This design was run with modified .lib files in place of the original ASAP7 PDK's. Gate delays, capacitances and power were changed (see the excerpt below), so these are not the results of the original ASAP7. The PDK's .lef, .gds and wire RC files are unchanged.

<file path="src/rtl/sp_writeback_ctrl_pkg.sv">
// sp_writeback_ctrl_pkg: shared accelerator constants, FSM state type and width helpers
package sp_writeback_ctrl_pkg;
  localparam int DATA_WIDTH_DEF = 32;
  localparam int BUS_WIDTH_DEF = 64;
  localparam int MAX_DIM = BUS_WIDTH_DEF / DATA_WIDTH_DEF;
  localparam int ELEM_WIDTH = 2 * DATA_WIDTH_DEF;
  typedef enum logic [1:0] {IDLE, COLLECT, WRITE, DONE} state_t;
  function automatic int max_dim(int bus, int data);
    return bus / data;
  endfunction
  function automatic int elem_width(int data);
    return 2 * data;
  endfunction
endpackage

</file>
<file path="src/rtl/sp_wb_index_cnt.sv">
// sp_wb_index_cnt: row-major row/col walker producing the buffer slot index
module sp_wb_index_cnt #(
  parameter int MD = 2,
  parameter int DIM_W = 2,
  parameter int SLOT_W = 2
) (
  input  logic              clk,
  input  logic              rst,
  input  logic              clear,
  input  logic              advance,
  input  logic [DIM_W-1:0]  dim_m,
  output logic [DIM_W-1:0]  row,
  output logic [DIM_W-1:0]  col,
  output logic [SLOT_W-1:0] slot
);
  always_ff @(posedge clk) begin
    if (rst || clear) begin
      row <= '0;
      col <= '0;
    end else if (advance) begin
      col <= (col == dim_m - 1'b1) ? '0 : col + 1'b1;
      row <= (col == dim_m - 1'b1) ? row + 1'b1 : row;
    end
  end
  assign slot = SLOT_W'(int'(row) * MD + int'(col));
endmodule

</file>
<file path="src/rtl/sp_writeback_ctrl.sv">
// sp_writeback_ctrl: gathers matmul result elements into a packed matrix and issues one scratchpad write
module sp_writeback_ctrl
  import sp_writeback_ctrl_pkg::*;
#(
  parameter int SP_NTARGETS = 4,
  parameter int DATA_WIDTH = DATA_WIDTH_DEF,
  parameter int BUS_WIDTH = BUS_WIDTH_DEF,
  parameter int ADDR_WIDTH = 32
) (
  input  logic                                     clk_i,
  input  logic                                     rst_i,
  input  logic                                     start_i,
  input  logic [$clog2(SP_NTARGETS)-1:0]           sp_number_i,
  input  logic [$clog2(BUS_WIDTH/DATA_WIDTH):0]    dim_n_i,
  input  logic [$clog2(BUS_WIDTH/DATA_WIDTH):0]    dim_m_i,
  input  logic                                     elem_valid_i,
  input  logic [2*DATA_WIDTH-1:0]                  elem_data_i,
  output logic                                     elem_ready_o,
  output logic                                     sp_write_enable_o,
  output logic [$clog2(SP_NTARGETS)-1:0]           sp_number_o,
  output logic [ADDR_WIDTH-1:0]                    sp_address_o,
  output logic [(BUS_WIDTH/DATA_WIDTH)*(BUS_WIDTH/DATA_WIDTH)*2*DATA_WIDTH-1:0] c_matrix_o,
  output logic                                     busy_o,
  output logic                                     done_o,
  output logic                                     err_o
);
  localparam int MD = max_dim(BUS_WIDTH, DATA_WIDTH);
  localparam int EW = elem_width(DATA_WIDTH);
  localparam int DW = $clog2(MD) + 1;
  localparam int SW = (MD > 1) ? $clog2(MD * MD) : 1;
  state_t state;
  logic [DW-1:0] dn, dm, row, col;
  logic [SW-1:0] slot;
  logic legal, accept, hs, last;
  assign legal = (dim_n_i != '0) && (dim_n_i <= DW'(MD)) && (dim_m_i != '0) && (dim_m_i <= DW'(MD));
  assign accept = start_i && legal && (state == IDLE);
  assign hs = elem_valid_i && (state == COLLECT);
  assign last = (row == dn - 1'b1) && (col == dm - 1'b1);
  assign elem_ready_o = (state == COLLECT);
  assign sp_write_enable_o = (state == WRITE);
  assign done_o = (state == DONE);
  assign busy_o = (state != IDLE);
  assign sp_address_o = '0;
  sp_wb_index_cnt #(.MD(MD), .DIM_W(DW), .SLOT_W(SW)) u_idx (
    .clk(clk_i),
    .rst(rst_i),
    .clear(accept),
    .advance(hs),
    .dim_m(dm),
    .row(row),
    .col(col),
    .slot(slot)
  );
  always_ff @(posedge clk_i) begin
    if (rst_i) begin
      state <= IDLE;
      c_matrix_o <= '0;
      sp_number_o <= '0;
      dn <= '0;
      dm <= '0;
      err_o <= 1'b0;
    end else begin
      // any start that cannot be accepted is flagged but never disturbs a running job
      err_o <= start_i && !accept;
      case (state)
        IDLE: if (accept) begin
          state <= COLLECT;
          sp_number_o <= sp_number_i;
          dn <= dim_n_i;
          dm <= dim_m_i;
          c_matrix_o <= '0;
        end
        COLLECT: if (hs) begin
          c_matrix_o[int'(slot)*EW +: EW] <= elem_data_i;
          if (last) state <= WRITE;
        end
        WRITE: state <= DONE;
        default: state <= IDLE;
      endcase
    end
  end
endmodule

</file>
<file path="config.mk">
export PLATFORM = asap7
export DESIGN_NAME = sp_writeback_ctrl
export DESIGN_NICKNAME = d
export VERILOG_FILES = /design/src/rtl/sp_writeback_ctrl_pkg.sv /design/src/rtl/sp_wb_index_cnt.sv /design/src/rtl/sp_writeback_ctrl.sv
export SDC_FILE = /design/constraint.sdc
export NUM_CORES = 1
export LEC_CHECK = 0
export BC_NLDM_LIB_FILES = /design/modified/asap7sc7p5t_AO_RVT_FF_nldm_211120.lib /design/modified/asap7sc7p5t_INVBUF_RVT_FF_nldm_220122.lib /design/modified/asap7sc7p5t_OA_RVT_FF_nldm_211120.lib /design/modified/asap7sc7p5t_SIMPLE_RVT_FF_nldm_211120.lib /design/modified/asap7sc7p5t_SEQ_RVT_FF_nldm_220123.lib
export BUFFER_PORTS_ARGS = -buffer_cell BUFx2_ASAP7_75t_R
export CAP_MARGIN = 20
export CORE_ASPECT_RATIO = 1.1
export CORE_MARGIN = 1
export CORE_UTILIZATION = 48
export CORNER = BC
export CTS_CLUSTER_DIAMETER = 40
export DETAILED_ROUTE_END_ITERATION = 10
export PLACE_DENSITY = 0.78
export SLEW_MARGIN = 20
export SYNTH_ARGS = -nofsm -noshare
export SYNTH_HDL_FRONTEND = slang
export SYNTH_SLANG_ARGS = --single-unit
</file>
<file path="constraint.sdc">
# times in ps, capacitances in fF
create_clock -name clk_i -period 140 [get_ports clk_i]
set_input_delay 21 -clock clk_i [delete_from_list [all_inputs] [get_ports clk_i]]
set_output_delay 21 -clock clk_i [all_outputs]
set_load 1 [all_outputs]
</file>
<file path="asap7_excerpts/config.mk">
# From asap7/config.mk (excerpt)
# A value set with ?= is a default, which the design's own settings replace.
export DONT_USE_CELLS          = *x1p*_ASAP7* *xp*_ASAP7*
export DONT_USE_CELLS          += SDF* ICG*
export PLACE_DENSITY ?= 0.60
export MIN_ROUTING_LAYER       ?= M2
export MIN_CLK_ROUTING_LAYER   ?= M4
export MAX_ROUTING_LAYER       ?= M7
</file>
<file path="asap7_excerpts/tech.lef">
# From asap7/lef/asap7_tech_1x_201209.lef (excerpt)
LAYER M1
  TYPE ROUTING ;
  DIRECTION VERTICAL ;
  PITCH 0.036 ;
  WIDTH 0.018 ;
END M1
LAYER M2
  TYPE ROUTING ;
  DIRECTION HORIZONTAL ;
  WIDTH 0.018 ;
  PITCH 0.045 0.036 ;
END M2
LAYER M3
  TYPE ROUTING ;
  DIRECTION VERTICAL ;
  PITCH 0.036 ;
  WIDTH 0.018 ;
END M3
LAYER M4
  TYPE ROUTING ;
  DIRECTION HORIZONTAL ;
  PITCH 0.048 ;
  WIDTH 0.024 ;
END M4
LAYER M5
  TYPE ROUTING ;
  DIRECTION VERTICAL ;
  PITCH 0.048 ;
  WIDTH 0.024 ;
END M5
LAYER M6
  TYPE ROUTING ;
  DIRECTION HORIZONTAL ;
  PITCH 0.064 ;
  WIDTH 0.032 ;
END M6
LAYER M7
  TYPE ROUTING ;
  DIRECTION VERTICAL ;
  PITCH 0.064 ;
  WIDTH 0.032 ;
  TYPE ROUTING ;
  DIRECTION VERTICAL ;
END M7
# From asap7/lef/asap7sc7p5t_28_R_1x_220121a.lef (excerpt)
SITE asap7sc7p5t
  CLASS CORE ;
  SIZE 0.054 BY 0.270 ;
END asap7sc7p5t
</file>
<file path="asap7_excerpts/setRC.tcl">
# From asap7/setRC.tcl (excerpt)
# Resistance in kohm and capacitance in fF, per um of wire. Final timing uses extracted values instead.
set_layer_rc -layer M2 -resistance 4.62311E-02 -capacitance 1.84542E-01
set_layer_rc -layer M3 -resistance 3.63251E-02 -capacitance 1.53955E-01
set_layer_rc -layer M4 -resistance 2.03083E-02 -capacitance 1.89434E-01
set_layer_rc -layer M5 -resistance 1.93005E-02 -capacitance 1.71593E-01
set_layer_rc -layer M6 -resistance 1.18619E-02 -capacitance 1.76146E-01
set_layer_rc -layer M7 -resistance 1.25311E-02 -capacitance 1.47030E-01
set_wire_rc -signal -resistance 3.23151E-02 -capacitance 1.73323E-01
set_wire_rc -clock -resistance 5.13971E-02 -capacitance 1.44549E-01
</file>
<file path="asap7_excerpts/modified/cells.lib">
/* Modified .lib (not the original ASAP7 values) */
/* Excerpt of the modified library that the flow read. It holds, for a selection of cell families,
   the type with the most total area after synthesis of run 1. Some cells of the worst setup path
   after synthesis of run 1 are included. Delay tables are given for some arcs of that path, cut to
   the rows and columns near its slews and loads. Where several tables fit an arc's edges, the
   slowest sets its delay; tables that set no delay on this path are left out. Further tables are
   examples, with their first few index points only. Units and nominal conditions, the same in each
   file, are given once. Other cells, attributes and tables are omitted. */
/* /design/modified/asap7sc7p5t_AO_RVT_FF_nldm_211120.lib (modified) */
library (asap7sc7p5t_AO_RVT_FF_nldm_211120) {
  delay_model : table_lookup;
  capacitive_load_unit (1,ff);
  leakage_power_unit : "1pW";
  time_unit : "1ps";
  voltage_unit : "1V";
  nom_voltage : 0.77;
  lu_table_template (delay_template_7x7_x1) {
    variable_1 : input_net_transition;
    variable_2 : total_output_net_capacitance;
  }
  cell (AO22x2_ASAP7_75t_R) {
    area : 0.1458;
    leakage_power () {
      value : 172.607;
    }
    pin (Y) {
      direction : output;
      function : "(A1 * A2) + (B1 * B2)";
    }
    pin (A1) {
      direction : input;
      capacitance : 0.452436;
    }
    pin (A2) {
      direction : input;
      capacitance : 0.49173;
    }
    pin (B1) {
      direction : input;
      capacitance : 0.481411;
    }
    pin (B2) {
      direction : input;
      capacitance : 0.512525;
    }
  }
  cell (AOI21x1_ASAP7_75t_R) {
    area : 0.11664;
    pin (Y) {
      direction : output;
      function : "(!A1 * !B) + (!A2 * !B)";
      timing () {
        related_pin : "B";
        timing_sense : negative_unate;
        timing_type : combinational;
        when : "(A1 * !A2)";
        cell_fall (delay_template_7x7_x1) {
          index_1 ("5, 10");
          index_2 ("1.44, 2.88");
          values ( \
            "3.86718, 5.45624", \
            "4.79201, 6.36628" \
          );
        }
      }
    }
    pin (A1) {
      direction : input;
      capacitance : 0.979434;
    }
    pin (A2) {
      direction : input;
      capacitance : 0.860918;
    }
    pin (B) {
      direction : input;
      capacitance : 0.98088;
    }
  }
}
/* /design/modified/asap7sc7p5t_INVBUF_RVT_FF_nldm_220122.lib (modified) */
library (asap7sc7p5t_INVBUF_RVT_FF_nldm_211120) {
  lu_table_template (delay_template_7x7_x1) {
    variable_1 : input_net_transition;
    variable_2 : total_output_net_capacitance;
  }
  cell (BUFx12f_ASAP7_75t_R) {
    area : 0.26244;
    pin (Y) {
      direction : output;
      function : "A";
      timing () {
        related_pin : "A";
        timing_sense : positive_unate;
        timing_type : combinational;
        cell_fall (delay_template_7x7_x1) {
          index_1 ("5, 10");
          index_2 ("5.76, 11.52, 23.04");
          values ( \
            "9.06648, 10.3592, 12.516", \
            "10.2526, 11.5462, 13.7194" \
          );
        }
      }
    }
    pin (A) {
      direction : input;
      capacitance : 2.36759;
    }
  }
  cell (BUFx2_ASAP7_75t_R) {
    area : 0.0729;
    leakage_power () {
      value : 64.3642;
    }
    pin (Y) {
      direction : output;
      function : "A";
    }
    pin (A) {
      direction : input;
      capacitance : 0.525108;
    }
  }
  cell (BUFx6f_ASAP7_75t_R) {
    area : 0.1458;
    pin (Y) {
      direction : output;
      function : "A";
      timing () {
        related_pin : "A";
        timing_sense : positive_unate;
        timing_type : combinational;
        cell_rise (delay_template_7x7_x1) {
          index_1 ("10, 20, 40");
          index_2 ("5.76, 11.52");
          values ( \
            "10.6895, 12.8444", \
            "12.5801, 14.7443", \
            "15.1857, 17.4041" \
          );
        }
      }
    }
    pin (A) {
      direction : input;
      capacitance : 1.21318;
    }
  }
  cell (INVx1_ASAP7_75t_R) {
    area : 0.04374;
    leakage_power () {
      value : 34.247;
    }
    pin (Y) {
      direction : output;
      function : "!A";
      timing () {
        related_pin : "A";
        timing_sense : negative_unate;
        timing_type : combinational;
        cell_rise (delay_template_7x7_x1) {
          index_1 ("5, 10");
          index_2 ("0.72, 1.44");
          values ( \
            "3.1918, 4.40543", \
            "4.1001, 5.43889" \
          );
        }
      }
    }
    pin (A) {
      direction : input;
      capacitance : 0.50595;
    }
  }
}
/* /design/modified/asap7sc7p5t_OA_RVT_FF_nldm_211120.lib (modified) */
library (asap7sc7p5t_OA_RVT_FF_nldm_211120) {
  lu_table_template (delay_template_7x7_x1) {
    variable_1 : input_net_transition;
    variable_2 : total_output_net_capacitance;
  }
  power_lut_template (power_template_7x7_x1) {
    variable_1 : input_transition_time;
    variable_2 : total_output_net_capacitance;
  }
  cell (OAI22x1_ASAP7_75t_R) {
    area : 0.1458;
    leakage_power () {
      value : 142.893;
    }
    pin (Y) {
      direction : output;
      function : "(!A1 * !A2) + (!B1 * !B2)";
      timing () {
        related_pin : "A2";
        timing_sense : negative_unate;
        timing_type : combinational;
        when : "(!A1 * B1 * !B2)";
        cell_rise (delay_template_7x7_x1) {
          index_1 ("5, 10");
          index_2 ("0.72, 1.44");
          values ( \
            "6.19434, 7.88755", \
            "7.45106, 9.10661" \
          );
        }
      }
      internal_power () {
        related_pin : "B2";
        when : "(!A1 * A2 * !B1)";
        rise_power (power_template_7x7_x1) {
          index_1 ("5, 10");
          index_2 ("0.72, 1.44, 2.88");
          values ( \
            "0.388151, 0.389181, 0.391654", \
            "0.3815, 0.381818, 0.386162" \
          );
        }
      }
    }
    pin (A1) {
      direction : input;
      capacitance : 1.23357;
    }
    pin (A2) {
      direction : input;
      capacitance : 1.37525;
    }
    pin (B1) {
      direction : input;
      capacitance : 1.13752;
    }
    pin (B2) {
      direction : input;
      capacitance : 1.28674;
    }
  }
}
/* /design/modified/asap7sc7p5t_SIMPLE_RVT_FF_nldm_211120.lib (modified) */
library (asap7sc7p5t_SIMPLE_RVT_FF_nldm_250407) {
  lu_table_template (delay_template_7x7) {
    variable_1 : input_net_transition;
    variable_2 : total_output_net_capacitance;
  }
  power_lut_template (power_template_7x7) {
    variable_1 : input_transition_time;
    variable_2 : total_output_net_capacitance;
  }
  cell (AND2x4_ASAP7_75t_R) {
    area : 0.1458;
    cell_leakage_power : 159.021;
    leakage_power () {
      value : 159.021;
    }
    pin (Y) {
      direction : output;
      function : "(A * B)";
      timing () {
        related_pin : "B";
        timing_sense : positive_unate;
        timing_type : combinational;
        cell_rise (delay_template_7x7) {
          index_1 ("10, 20");
          index_2 ("2.88, 5.76, 11.52");
          values ( \
            "13.0253, 15.1187, 18.7438", \
            "15.191, 17.2967, 20.9206" \
          );
        }
      }
      internal_power () {
        related_pin : "B";
        rise_power (power_template_7x7) {
          index_1 ("5, 10");
          index_2 ("2.88, 5.76");
          values ( \
            "0.576815, 0.596279", \
            "0.568298, 0.586919" \
          );
        }
      }
    }
    pin (A) {
      direction : input;
      capacitance : 1.1847;
    }
    pin (B) {
      direction : input;
      capacitance : 1.14166;
    }
  }
  cell (NAND2x1_ASAP7_75t_R) {
    area : 0.08748;
    cell_leakage_power : 77.4042;
    leakage_power () {
      value : 77.4042;
    }
    pin (Y) {
      direction : output;
      function : "(!A) + (!B)";
      timing () {
        related_pin : "A";
        timing_sense : negative_unate;
        timing_type : combinational;
        cell_rise (delay_template_7x7) {
          index_1 ("5, 10");
          index_2 ("0.72, 1.44");
          values ( \
            "4.42032, 5.5616", \
            "5.35457, 6.50267" \
          );
        }
      }
    }
    pin (A) {
      direction : input;
      capacitance : 1.15451;
    }
    pin (B) {
      direction : input;
      capacitance : 1.15619;
    }
  }
  cell (NOR2x1_ASAP7_75t_R) {
    area : 0.08748;
    cell_leakage_power : 30.2761;
    leakage_power () {
      value : 30.2761;
    }
    pin (Y) {
      direction : output;
      function : "(!A * !B)";
      timing () {
        related_pin : "A";
        timing_sense : negative_unate;
        timing_type : combinational;
        cell_rise (delay_template_7x7) {
          index_1 ("5, 10, 20");
          index_2 ("0.72, 1.44");
          values ( \
            "6.38392, 8.16131", \
            "7.53061, 9.36473", \
            "9.00791, 11.1947" \
          );
        }
      }
    }
    pin (A) {
      direction : input;
      capacitance : 0.91513;
    }
    pin (B) {
      direction : input;
      capacitance : 0.92752;
    }
  }
  cell (OR3x1_ASAP7_75t_R) {
    area : 0.08748;
    cell_leakage_power : 59.7015;
    leakage_power () {
      value : 59.7015;
    }
    pin (Y) {
      direction : output;
      function : "(A) + (B) + (C)";
      timing () {
        related_pin : "A";
        timing_sense : positive_unate;
        timing_type : combinational;
        cell_rise (delay_template_7x7) {
          index_1 ("5, 10, 20");
          index_2 ("0.72, 1.44, 2.88");
          values ( \
            "7.18958, 8.68759, 11.4954", \
            "8.20238, 9.70229, 12.5155", \
            "9.58579, 11.1073, 13.959" \
          );
        }
      }
    }
    pin (A) {
      direction : input;
      capacitance : 0.549104;
    }
    pin (B) {
      direction : input;
      capacitance : 0.515077;
    }
    pin (C) {
      direction : input;
      capacitance : 0.542865;
    }
  }
  cell (TIELOx1_ASAP7_75t_R) {
    area : 0.04374;
    cell_leakage_power : 1.78769;
    leakage_power () {
      value : 1.78769;
    }
    pin (L) {
      direction : output;
      function : "0";
    }
  }
  cell (XNOR2x2_ASAP7_75t_R) {
    area : 0.16038;
    cell_leakage_power : 171.345;
    leakage_power () {
      value : 171.345;
    }
    pin (Y) {
      direction : output;
      function : "(A * B) + (!A * !B)";
    }
    pin (A) {
      direction : input;
      capacitance : 0.790035;
    }
    pin (B) {
      direction : input;
      capacitance : 0.740468;
    }
  }
  cell (XOR2x1_ASAP7_75t_R) {
    area : 0.17496;
    pin (Y) {
      direction : output;
      function : "(A * !B) + (!A * B)";
      timing () {
        related_pin : "B";
        timing_sense : positive_unate;
        timing_type : combinational;
        when : "!A";
        cell_rise (delay_template_7x7) {
          index_1 ("5, 10, 20");
          index_2 ("5.76, 11.52, 23.04");
          values ( \
            "24.6754, 38.1675, 65.3875", \
            "25.9783, 39.5385, 66.773", \
            "28.0248, 41.689, 68.9322" \
          );
        }
      }
    }
    pin (A) {
      direction : input;
      capacitance : 1.24133;
    }
    pin (B) {
      direction : input;
      capacitance : 1.23875;
    }
  }
}
/* /design/modified/asap7sc7p5t_SEQ_RVT_FF_nldm_220123.lib (modified) */
library (asap7sc7p5t_SEQ_RVT_FF_nldm_220123) {
  lu_table_template (delay_template_7x7) {
    variable_1 : input_net_transition;
    variable_2 : total_output_net_capacitance;
  }
  power_lut_template (passive_power_template_7x1) {
    variable_1 : input_transition_time;
  }
  cell (DFFHQNx1_ASAP7_75t_R) {
    area : 0.2916;
    leakage_power () {
      value : 150.698;
    }
    pin (QN) {
      direction : output;
      function : "IQN";
      timing () {
        related_pin : "CLK";
        timing_sense : non_unate;
        timing_type : rising_edge;
        cell_rise (delay_template_7x7) {
          index_1 ("5, 10");
          index_2 ("0.72, 1.44, 2.88");
          values ( \
            "22.6158, 24.8478, 28.497", \
            "23.6696, 25.8749, 29.5284" \
          );
        }
      }
    }
    pin (CLK) {
      direction : input;
      capacitance : 0.54289;
      internal_power () {
        when : "(!D * !QN)";
        fall_power (passive_power_template_7x1) {
          index_1 ("5, 10, 20");
          values ( \
            "0.364969, 0.362023, 0.359401" \
          );
        }
      }
    }
    pin (D) {
      direction : input;
      capacitance : 0.646204;
    }
    ff (IQN,IQNN) {
      clocked_on : "CLK";
      next_state : "!D";
    }
  }
}
</file>
Results with the modified .lib:
Cells and area after synthesis of run 1, for the excerpt's cell types
instances and area
  cell                           number  total area (um^2)
  DFFHQNx1                       269     78.440
  OAI22x1                        128     18.662
  AND2x4                         120     17.496
  AO22x2                         120     17.496
  INVx1                          331     14.478
  BUFx2                          72      5.249
  BUFx12f                        14      3.674
  XNOR2x2                        4       0.642
  NAND2x1                        6       0.525
  OR3x1                          6       0.525
  BUFx6f                         3       0.437
  AOI21x1                        3       0.350
  NOR2x1                         4       0.350
  XOR2x1                         1       0.175
  TIELOx1                        1       0.044
  types not in the excerpt (18)  71      10.235
  all cells                      1,153   168.778

Worst setup path after synthesis of run 1, arc by arc
Ideal clock, no wire load.

start of the path
  kind = reg2reg
  launch clock arrival = 0.0 ps

arcs
  cell      timing arc  edges       input transition (ps)  output load (fF)  cell delay (ps)  arrival at the output (ps)
  DFFHQNx1  CLK->QN     rise->rise  0.0                    1.21              23.1             23.1
  BUFx6f    A->Y        rise->rise  10.6                   6.71              11.2             34.3
  XOR2x1    B->Y        rise->rise  7.5                    5.78              25.4             59.6
  OA211x2   A2->Y       rise->rise  37.0                   0.98              21.5             81.1
  AOI21x1   B->Y        rise->fall  7.8                    2.36              5.4              86.5
  BUFx12f   A->Y        fall->fall  9.3                    19.68             12.9             99.4
  BUFx12f   A->Y        fall->fall  9.9                    13.74             11.9             111.4
  OAI22x1   A2->Y       fall->rise  7.7                    1.14              7.9              119.2
  AND2x4    B->Y        rise->rise  13.7                   0.65              12.2             131.5

end of the path
  arrival = 131.5 ps
  data required time = 130.1 ps
  path slack = -1.4 ps

Results with the modified .lib:
==> impl_results.md, run 1 <==
- Status: complete, but fails checks
- Failing checks: setup timing
- Worst stage delay on the critical path: 29 ps
- FF-to-FF Start: state[1]
- Worst hold-check path type: in -> reg
- Slew Limit Fails: 0
- Crit. End Element: flop
- FILL cells: approximately 1400
- First-pass GRT wire length: ~6500 um
- Number of buffers added on ports: approximately 340
- Die Y: ~22 um
- Sequential share of power: 36.6%
- Routed Antenna Nets: 0
- CTS tree: built
- FFs w/ async S/R, synth: 0%
- Post-Route Setup TNS: -75.2 ps
- F_max: 6.93 GHz
- Final instance area: between 200 and 250 um2
- Worst-case reg-to-reg path depth: 7
- Hold Path Depth: 5
- Unrepaired setup endpoints after global routing: true
- Distinct cells, synth: 33
- FF+latch count, synth: 269
- Sw frac: roughly two fifths
- Slew headroom: about four fifths
- Net Sw Power: approximately 1700 uW
- Register area share after synthesis: between 40% and 50%
- VDD IR-drop max: 6610 uV
- Primary FF master, synth: DFFHQNx1
- GP Congestion: about 0.57
- Routed length per placed instance: ~2.3 um
- Dpl cells: around 1600
- CTS root buffer: BUFx4
- Latest clock arrival within the worst-skew pair: 49 ps
- Slowest CP cell: DFFHQNx1
- WP data arrival: roughly 190 ps
- Crit-path cells: BUFx3 -> NAND2x2 -> OR4x2 -> AOI22x1 -> NOR2x1 -> BUFx10 -> AO22x2
- Hold Vio Cnt, Final: 0
- Ys Warns: 1
- WHS Endpoint: c_matrix_o[215]
- Critical path startpoint category: flop
- Post-Route Skew: 2.81 ps
- Final total power: ~4300 uW
- H-tree levels: 2
- Area growth, synth to finish: 30.1%
- Core Area: around 350 um2
- IO Pins: ~370
- Initial DRC count: 136
- WP buf/inv: 2
- Layout cell share with drive strength beyond 1: a little under three fifths
- First drt pass iteration count: 4
- Syn_area_per_cell: ~0.15 um2
- Setup WS post-layout: -4.33 ps
- Critical path class: reg -> reg
- Inserted Diodes: 0
- FP Rows: 72
- Crit-path max FO: 35
- Worst path top cell family by delay: simple AND/OR/NAND/NOR gates
- Number of global-route vias before repair: ~12000
- Internal: between 2000 and 3000 uW
- Initial core utilization: between 40% and 50%
- Total CTS buffers: 34
- DIE WIDTH: roughly 20 um
- Vias after detailed routing: between 10000 and 15000
- Die Area: 431 um2
- Routed wire length: between 4000 and 5000 um
- Clk buf depth: 3
- Mapped cell area: roughly 170 um2
- MaxCap Viol Count: 0
- Post-route DRC: 0
- Fin crit period: 144 ps
- Logic pwr share: 22.6%
- Min-delay src: elem_data_i[23]
- FF-to-FF setup slack: -4 ps
- Via density: 6.65
- Worst-margin pin slew: 64.1 ps
- Clock sinks: 269
- Pwr dens: 19400 nW/um2
- Mapped Cells: approximately 1200
- HPWL after DPL: about 2900 um
- Lkg Pwr: 0.140 uW
- Largest net degree at the start of global routing: 38
- Global Route Usage Sum: around an eighth
- Reg clk slew, reported paths: around 9.5 ps
- Post-place setup slack: -6.53 ps
- Required @ worst endpoint: approximately 180 ps
- Total gr overflow: 0
- Reg2Reg Capture Point: c_matrix_o[173]
- Placement Cell Area: 193 um2
- Final nets: ~1800
- Non-Filler Instances: 1911
- Period Utilization, post-route: 103%
- Clock share of power: between 40% and 50%
- Setup violations, final: 37
-- state kept, by name (all words and copies together), names as in the netlist --
register,cells
state,2
sp_number_o,2
u_idx.col,2
u_idx.row,2
dm,2
err_o,1
c_matrix_o,256
dn,2
-- power groups by stage --
stage / Combinational (uW) / Clock, uW / Sequential, uW
6_report: 963 / 1740 / 1560
5_1_grt: 1000 / 1830 / 1560
4_1_cts: 887 / 1750 / 1560
3_5_place_dp: 800 / 0 / 1590
3_3_place_gp: 794 / 0 / 1590
2_1_floorplan: 673 / 0 / 1590
-- kinds of logic after synthesis --
logic type,share of synthesized area [%]
buffers and inverters,16.6
AOI/OAI and AO/OA,23.4
DFF,46.5
and+or+nand+nor,13.0
xor gates and xnor gates,0.579
other,0.0259
-- final cells by class --
class,instances,area (um2),share of cell area (%)
Tap cell,144,4.20,1.91
Multi-Input combinational cell,448,62.8,28.6
Inverter,331,14.5,6.60
Timing Repair Buffer,634,50.6,23.0
Tie cell,32,1.40,0.637
Clock inverter,1,0.0875,0.0398
Clock buffer,52,7.55,3.44
Sequential cell,269,78.4,35.7
-- layer usage --
| metal | vias up | share of wire (%) | wire, um | GRT usage [%] |
|---|---|---|---|---|
| M7 | - | 0 | 0 | 0 |
| M6 | 0 | 0 | 0 | 0 |
| M5 | 0 | 4.9 | 216 | 3.86 |
| M4 | 241 | 14 | 609 | 5.13 |
| M3 | 1039 | 48 | 2100 | 23.9 |
| M2 | 6671 | 33 | 1460 | 24.6 |
| M1 | 4760 | - | - | - |
-- what timing repair did --
action / 4_1_cts / 5_1_grt
hold buffers: 217 / 0
setup endpoints to repair: 5 / 154
setup buffers: 0 / 13
gates cloned: 0 / 9
hold endpoints to repair: 264 / 0
gates resized for setup: 2 / 34
pin swaps: 0 / 37
-- layout by cell type, fill, tap and decap left out, types with 5 or more instances in the layout --
cell type and instances:
BUFx6f 29, BUFx4 19, TIELOx1 32, AO22x1 5
OA211x2 8, BUFx3 52, DFFHQNx1 269, INVx1 330
BUFx8 30, AND2x2 15, BUFx4f 6, AO22x2 123
NAND2x1 5, BUFx2 542, BUFx12f 6, OAI22x1 128
AND2x4 121
-- Yosys cell counts, types with 8 or more instances --
| master | count | area (um2) |
|---|---|---|
| INVx1 | 331 | 14.5 |
| AO22x1 | 8 | 1.05 |
| DFFHQNx1 | 269 | 78.4 |
| AO22x2 | 120 | 17.5 |
| AND2x4 | 120 | 17.5 |
| OAI22x1 | 128 | 18.7 |
| BUFx2 | 72 | 5.25 |
| OA211x2 | 8 | 0.933 |
| BUFx16f | 12 | 3.85 |
| AND2x2 | 16 | 1.40 |
| BUFx12f | 14 | 3.67 |
-- worst reg2reg max path: stages (launching register included) --
cell and delay (ps):
DFFHQNx1 29, BUFx3 13, NAND2x2 4, OR4x2 26, AOI22x1 9, NOR2x1 11
BUFx10 16, AO22x2 32
-- worst max-delay path by stage --
stage / start / to / slack (ps) / cells after the start
global route: state[1] / c_matrix_o[194] / -5 / 9
CTS: state[1] / elem_ready_o / 2 / 3
global placement: dim_m_i[0] / c_matrix_o[240] / -6 / 7
detailed placement: dim_m_i[0] / c_matrix_o[239] / -7 / 7
floorplan: u_idx.row[0] / c_matrix_o[14] / -1 / 8
finish: state[1] / c_matrix_o[173] / -4 / 7
-- through the flow --
step	hold slack [ps]	util, %
6_report	6.43	63.4
5_1_grt	3.39	63.4
4_1_cts	3.69	62.5
3_5_place_dp	25.4	55.7
3_3_place_gp	25.3	55.7
2_1_floorplan	17.1	-
Power figures use the tool's default switching activity.
==> run 2, diff against run 1 <==
--- a/config.mk
+++ b/config.mk
@@ -7,8 +7,7 @@
 export LEC_CHECK = 0
 export BC_NLDM_LIB_FILES = /design/modified/asap7sc7p5t_AO_RVT_FF_nldm_211120.lib /design/modified/asap7sc7p5t_INVBUF_RVT_FF_nldm_220122.lib /design/modified/asap7sc7p5t_OA_RVT_FF_nldm_211120.lib /design/modified/asap7sc7p5t_SIMPLE_RVT_FF_nldm_211120.lib /design/modified/asap7sc7p5t_SEQ_RVT_FF_nldm_220123.lib
 export BUFFER_PORTS_ARGS = -buffer_cell BUFx2_ASAP7_75t_R
-export CAP_MARGIN = 20
-export CORE_ASPECT_RATIO = 1.1
+export CORE_ASPECT_RATIO = 0.5
 export CORE_MARGIN = 1
 export CORE_UTILIZATION = 48
 export CORNER = BC
Results with the modified .lib:
==> run 2 against run 1 <==
  * The run still ends with setup timing unresolved
  * Register-to-register slack is essentially flat
  * Highest routed layer unchanged
  * First-iteration DRC count grew 78%
  * Flip-flop and latch count unchanged
  * Critical path type unchanged
==> impl_results.md, run 2 (synthesis gave the netlist of run 1 again) <==
- Most frequent cells in the layout: BUFx2 (488), INVx1 (330), DFFHQNx1 (269), OAI22x1 (128), AND2x4 (121)
- VDD IR-drop max: approximately 9400 uV
- Post-route DRC: 0
- Placement Cell Area: roughly 190 um2
- Crit-path most repeated cell: BUFx3
- WP data arrival: 182 ps
- Layout cell share with drive strength beyond 1: a little over half
- Crit-path max FO: 31
- Hold Vio Cnt, Final: 0
- First-pass GRT wire length: around 6200 um
- Worst-margin pin slew: 96.4 ps
- FF-to-FF setup slack: -3 ps
- Slew headroom: 69.9%
- FP Rows: 48
- Pwr dens: between 15000 and 20000 nW/um2
- Multi-input gate area: around 63 um2
- Vias after detailed routing: 12301
- FF/Latch Area: around 78 um2
- Final nets: 1754
- Logic pwr share: a little under a quarter
- Reg with most FFs: c_matrix_o
- Clk buf depth: 3
- Global Route Usage Sum: between 10% and 20%
- Number of global-route vias before repair: between 10000 and 15000
- H-tree levels: 1
- Routed length per placed instance: 2.36 um
- Clock sinks: about 270
- Crit. End Element: flop
- IO Pins: 369
- Clock share of power: 38.8%
- Setup violations, final: 10
- Final Util: between 60% and 70%
- WP buf/inv: 3
- Area growth, synth to finish: 27.1%
- HPWL after DPL: between 2000 and 3000 um
- Latest clock arrival within the worst-skew pair: approximately 46 ps
- DIE WIDTH: 28.5 um
- MaxCap Viol Count: 0
- Slew Limit Fails: 0
- Via density: between 6 and 7
- Total gr overflow: 0
- Post-Route Skew: 4.48 ps
- Initial core utilization: slightly below 50%
- Unrepaired setup endpoints after global routing: true
- Slowest CP cell: DFFHQNx1
- Failing checks: setup timing
- Fin crit period: ~140 ps
- Worst path top cell family by delay: simple AND/OR/NAND/NOR gates
- Total CTS buffers: 15
- CTS root buffer: BUFx8
- Die Area: approximately 440 um2
- Worst stage delay on the critical path: between 20 and 30 ps
- Number of buffers added on ports: approximately 340
- Sw frac: 41.2%
- Leading cell type in the layout, fill and taps excluded: BUFx2
- Setup WS post-layout: -3.22 ps
- Critical path class: reg -> reg
- Post-Route Setup TNS: -9.97 ps
- FILL cells: roughly 1500
- Period Utilization, post-route: 102%
- Routed Antenna Nets: 0
- Core Area: about 340 um2
- Status: complete, but fails checks
- Required @ worst endpoint: 179 ps
- First drt pass iteration count: 4
- Worst hold-check path type: in -> reg
- Lkg Pwr: ~0.14 uW
- Reg clk slew, reported paths: 14 ps
- F_max: 6.98 GHz
- Net Sw Power: between 1500 and 2000 uW
- Post-place setup slack: -7.61 ps
- CTS tree: built
- Routed wire length: between 4000 and 5000 um
- Inserted Diodes: 0
- Die Y: around 15 um
- Internal: between 2000 and 2500 uW
- Sequential share of power: a little under two fifths
- Final instance area: approximately 210 um2
- Final total power: just over 4000 uW
- Critical path startpoint category: flop
- Crit-path cells: BUFx3 -> AND3x1 -> AND2x2 -> AND3x2 -> BUFx6f -> AO22x2 -> BUFx3
- Max reg flops: 256
- Largest net degree at the start of global routing: 39
- Initial DRC count: roughly 240
- GP Congestion: 0.574
-- run 2: timing repair --
item / 4_1_cts / 5_1_grt
setup buffers: 1 / 18
endpoints found under the setup margin: 1 / 176
hold buffers: 144 / 10
pin swaps: 0 / 48
hold endpoints to repair: 257 / 11
gates resized for setup: 1 / 37
cloned: 0 / 7
-- run 2: stage by stage --
step,hold WS [ps],cells
after floorplan,17.1,1184
final,0.836,1808
after CTS,0.0115,1774
after detailed placement,25.3,1605
after global placement,24.9,1605
after global routing,-0.688,1808
-- run 2: final timing paths --
| path | from | endpoint | cells after the start |
|---|---|---|---|
| min | elem_data_i[36] | c_matrix_o[228] | 4 |
| max | state[1] | c_matrix_o[207] | 7 |
| min reg2reg | dn[1] | dn[1] | 1 |
| max reg2reg | state[1] | c_matrix_o[207] | 7 |
-- run 2: metal layers --
metal / track usage [%] / vias up / wire, um
M7: 0 / - / 0
M6: 0 / 0 / 0
M5: 4.08 / 0 / 309
M4: 2.57 / 337 / 376
M3: 25.3 / 870 / 2200
M2: 21.6 / 6485 / 1380
M1: - / 4609 / -
-- run 2: layout make-up --
class | count | share of cell area, %
Timing Repair Buffer | 583 | 22.5
Tap cell | 121 | 1.64
Tie cell | 32 | 0.652
Clock inverter | 2 | 0.204
Multi-Input combinational cell | 448 | 29.2
Sequential cell | 269 | 36.6
Inverter | 331 | 6.75
Clock buffer | 22 | 2.50
-- run 2: power groups by stage --
stage	combinational, uW	sequential [uW]	clock (uW)
final	971	1550	1600
after global routing	1010	1550	1680
after CTS	876	1550	1610
after detailed placement	809	1590	0
after global placement	797	1590	0
after floorplan	673	1590	0
-- run 2: worst min-delay path: stages --
cell	delay, ps
BUFx2	8
BUFx2	9
BUFx2	10
AO22x2	8
==> run 3, diff against run 2 <==
--- a/config.mk
+++ b/config.mk
@@ -6,13 +6,14 @@
 export NUM_CORES = 1
 export LEC_CHECK = 0
 export BC_NLDM_LIB_FILES = /design/modified/asap7sc7p5t_AO_RVT_FF_nldm_211120.lib /design/modified/asap7sc7p5t_INVBUF_RVT_FF_nldm_220122.lib /design/modified/asap7sc7p5t_OA_RVT_FF_nldm_211120.lib /design/modified/asap7sc7p5t_SIMPLE_RVT_FF_nldm_211120.lib /design/modified/asap7sc7p5t_SEQ_RVT_FF_nldm_220123.lib
-export BUFFER_PORTS_ARGS = -buffer_cell BUFx2_ASAP7_75t_R
+export BUFFER_PORTS_ARGS = -buffer_cell BUFx4_ASAP7_75t_R
 export CORE_ASPECT_RATIO = 0.5
 export CORE_MARGIN = 1
 export CORE_UTILIZATION = 48
 export CORNER = BC
 export CTS_CLUSTER_DIAMETER = 40
 export DETAILED_ROUTE_END_ITERATION = 10
+export MAX_ROUTING_LAYER = M5
 export PLACE_DENSITY = 0.78
 export SLEW_MARGIN = 20
 export SYNTH_ARGS = -nofsm -noshare
Results with the modified .lib:
==> run 3 against run 2 <==
  * The run still ends with setup timing unresolved
  * Utilization rose by 2.3 points
  * Flip-flop and latch count unchanged
  * Worst hold slack better by 3.0 ps
  * Via count fell by 2.2%
  * Design area rose by 3.7%
  * Critical path type unchanged
  * Critical endpoint is now c_matrix_o[45]
  * Highest routed layer unchanged
==> impl_results.md, run 3 (synthesis gave the netlist of run 1 again) <==
- Status: complete, but fails checks
- Failing checks: setup timing
- Initial DRC count: roughly 220
- Post-route DRC: 0
- Leading cell type in the layout, fill and taps excluded: BUFx4
- Required @ worst endpoint: approximately 180 ps
- Final nets: 1730
- Max reg flops: 256
- Hold Vio Cnt, Final: 0
- Area growth, synth to finish: 31.9%
- F_max: 6.98 GHz
- Clk buf depth: 3
- WHS: 3.84 ps
- Worst setup path start: state[0]
- Wire length on M3: roughly 2100 um
- Slew headroom: about three quarters
- Fin crit period: about 140 ps
- Setup crit end: c_matrix_o[45]
- First-pass GRT wire length: roughly 6200 um
- Reg clk slew, reported paths: ~14 ps
- CTS root buffer: BUFx8
- WP data arrival: between 150 and 200 ps
- Number of buffers added on ports: between 300 and 400
- Routed Antenna Nets: 0
- Final Util: 64.9%
- M4 wire len: between 300 and 400 um
- Final instance area: ~220 um2
- CTS tree: built
- Vias after detailed routing: approximately 12000
- First drt pass iteration count: 2
- Layout cell share with drive strength beyond 1: 51.9%
- Largest net degree at the start of global routing: 65
- Reg with most FFs: c_matrix_o
- Worst hold-check path type: in -> reg
- Inserted Diodes: 0
- Reg2Reg Capture Point: c_matrix_o[45]
- Worst-case reg-to-reg path depth: 6
- Post-Route Skew: 3.52 ps
- Pwr dens: around 18000 nW/um2
- Routed length per placed instance: roughly 2.4 um
- DIE WIDTH: approximately 29 um
- MaxCap Viol Count: 0
- Period Utilization, post-route: 102%
- FF-to-FF setup slack: -3 ps
- VDD IR-drop max: between 9000 and 10000 uV
- Setup violations, final: 9
- Worst-margin pin slew: around 76 ps
- Slew Limit Fails: 0
- Critical path startpoint category: flop
- Number of global-route vias before repair: around 12000
- Crit. End Element: flop
- H-tree levels: 1
- GP Congestion: between 0.6 and 0.7
- HPWL after DPL: approximately 3000 um
- IO Pins: about 370
- Die Y: 15.3 um
- Initial core utilization: 49.2%
- Via density: 6.75
- Global Route Usage Sum: around 14%
- Lkg Pwr: approximately 0.15 uW
- Routed wire length: 4210 um
- Placement Cell Area: 203 um2
- Unrepaired setup endpoints after global routing: true
- Total gr overflow: 0
- Die Area: 435 um2
- Final total power: approximately 4000 uW
- Clock sinks: 269
- Wl on M2: 1410 um
- Critical path class: reg -> reg
- Crit-path max FO: 18
- FP Rows: 48
- Most frequent cells in the layout: BUFx4 (339), INVx1 (330), DFFHQNx1 (269), BUFx2 (134), OAI22x1 (128)
- Total CTS buffers: 15
- FF-to-FF Start: state[0]
- Core Area: 343 um2
- Setup WS post-layout: -3.20 ps
- Latest clock arrival within the worst-skew pair: 45 ps
==> run 3: worst min path at each step <==
stage | startpoint | endpoint | slack (ps) | depth (start not counted)
final | elem_data_i[16] | c_matrix_o[208] | 4 | 4
after global placement | dn[1] | dn[1] | 25 | 1
after floorplan | rst_i | state[0] | 17 | 1
after global routing | elem_data_i[7] | c_matrix_o[199] | 2 | 4
after detailed placement | c_matrix_o[166] | c_matrix_o[166] | 25 | 2
after CTS | elem_data_i[7] | c_matrix_o[199] | 1 | 4
==> run 3: what timing repair did <==
action,4_1_cts,5_1_grt
gates cloned,0,6
setup buffers,1,14
hold endpoints to repair,154,0
pin swaps,0,17
hold buffers,134,0
resized for setup,2,20
setup endpoints to repair,6,139
==> run 3: layout make-up <==
class | count | area, um2
clock buffer | 19 | 4.80
timing repair buffer | 559 | 56.9
clock inverter | 4 | 0.335
inverter | 331 | 14.5
sequential | 269 | 78.4
tap | 121 | 3.53
fill | 1526 | 120
multi-input combinational | 448 | 62.7
tie | 32 | 1.40
==> run 3: routing by layer <==
metal	share of wire (%)	global-route usage, %
M4	8.0	2.50
M3	51	25.1
M5	7.3	3.99
M6	0	-
M7	0	-
M2	34	21.8
==> run 3: power breakdown <==
part / switching, uW / internal, uW
sequential: 42.1 / 1510
combinational: 603 / 350
clock: 1010 / 519
total: 1660 / 2370
==> run 3: through the flow <==
step                TNS (ps)  instances  worst slack [ps]
floorplan               -131       1184             -1.35
global placement        -910       1606             -8.37
detailed placement     -1068       1606             -8.84
CTS                        0       1764            0.0574
global route            -212       1783             -5.72
finish                 -12.9       1783             -3.20
==> run 3: worst max-delay path: stages, from the launching register on <==
cell and delay (ps):
DFFHQNx1 25, BUFx3 12, OR3x1 19, OR3x2 22
BUFx10 15, OAI22x1 14, AND2x4 13
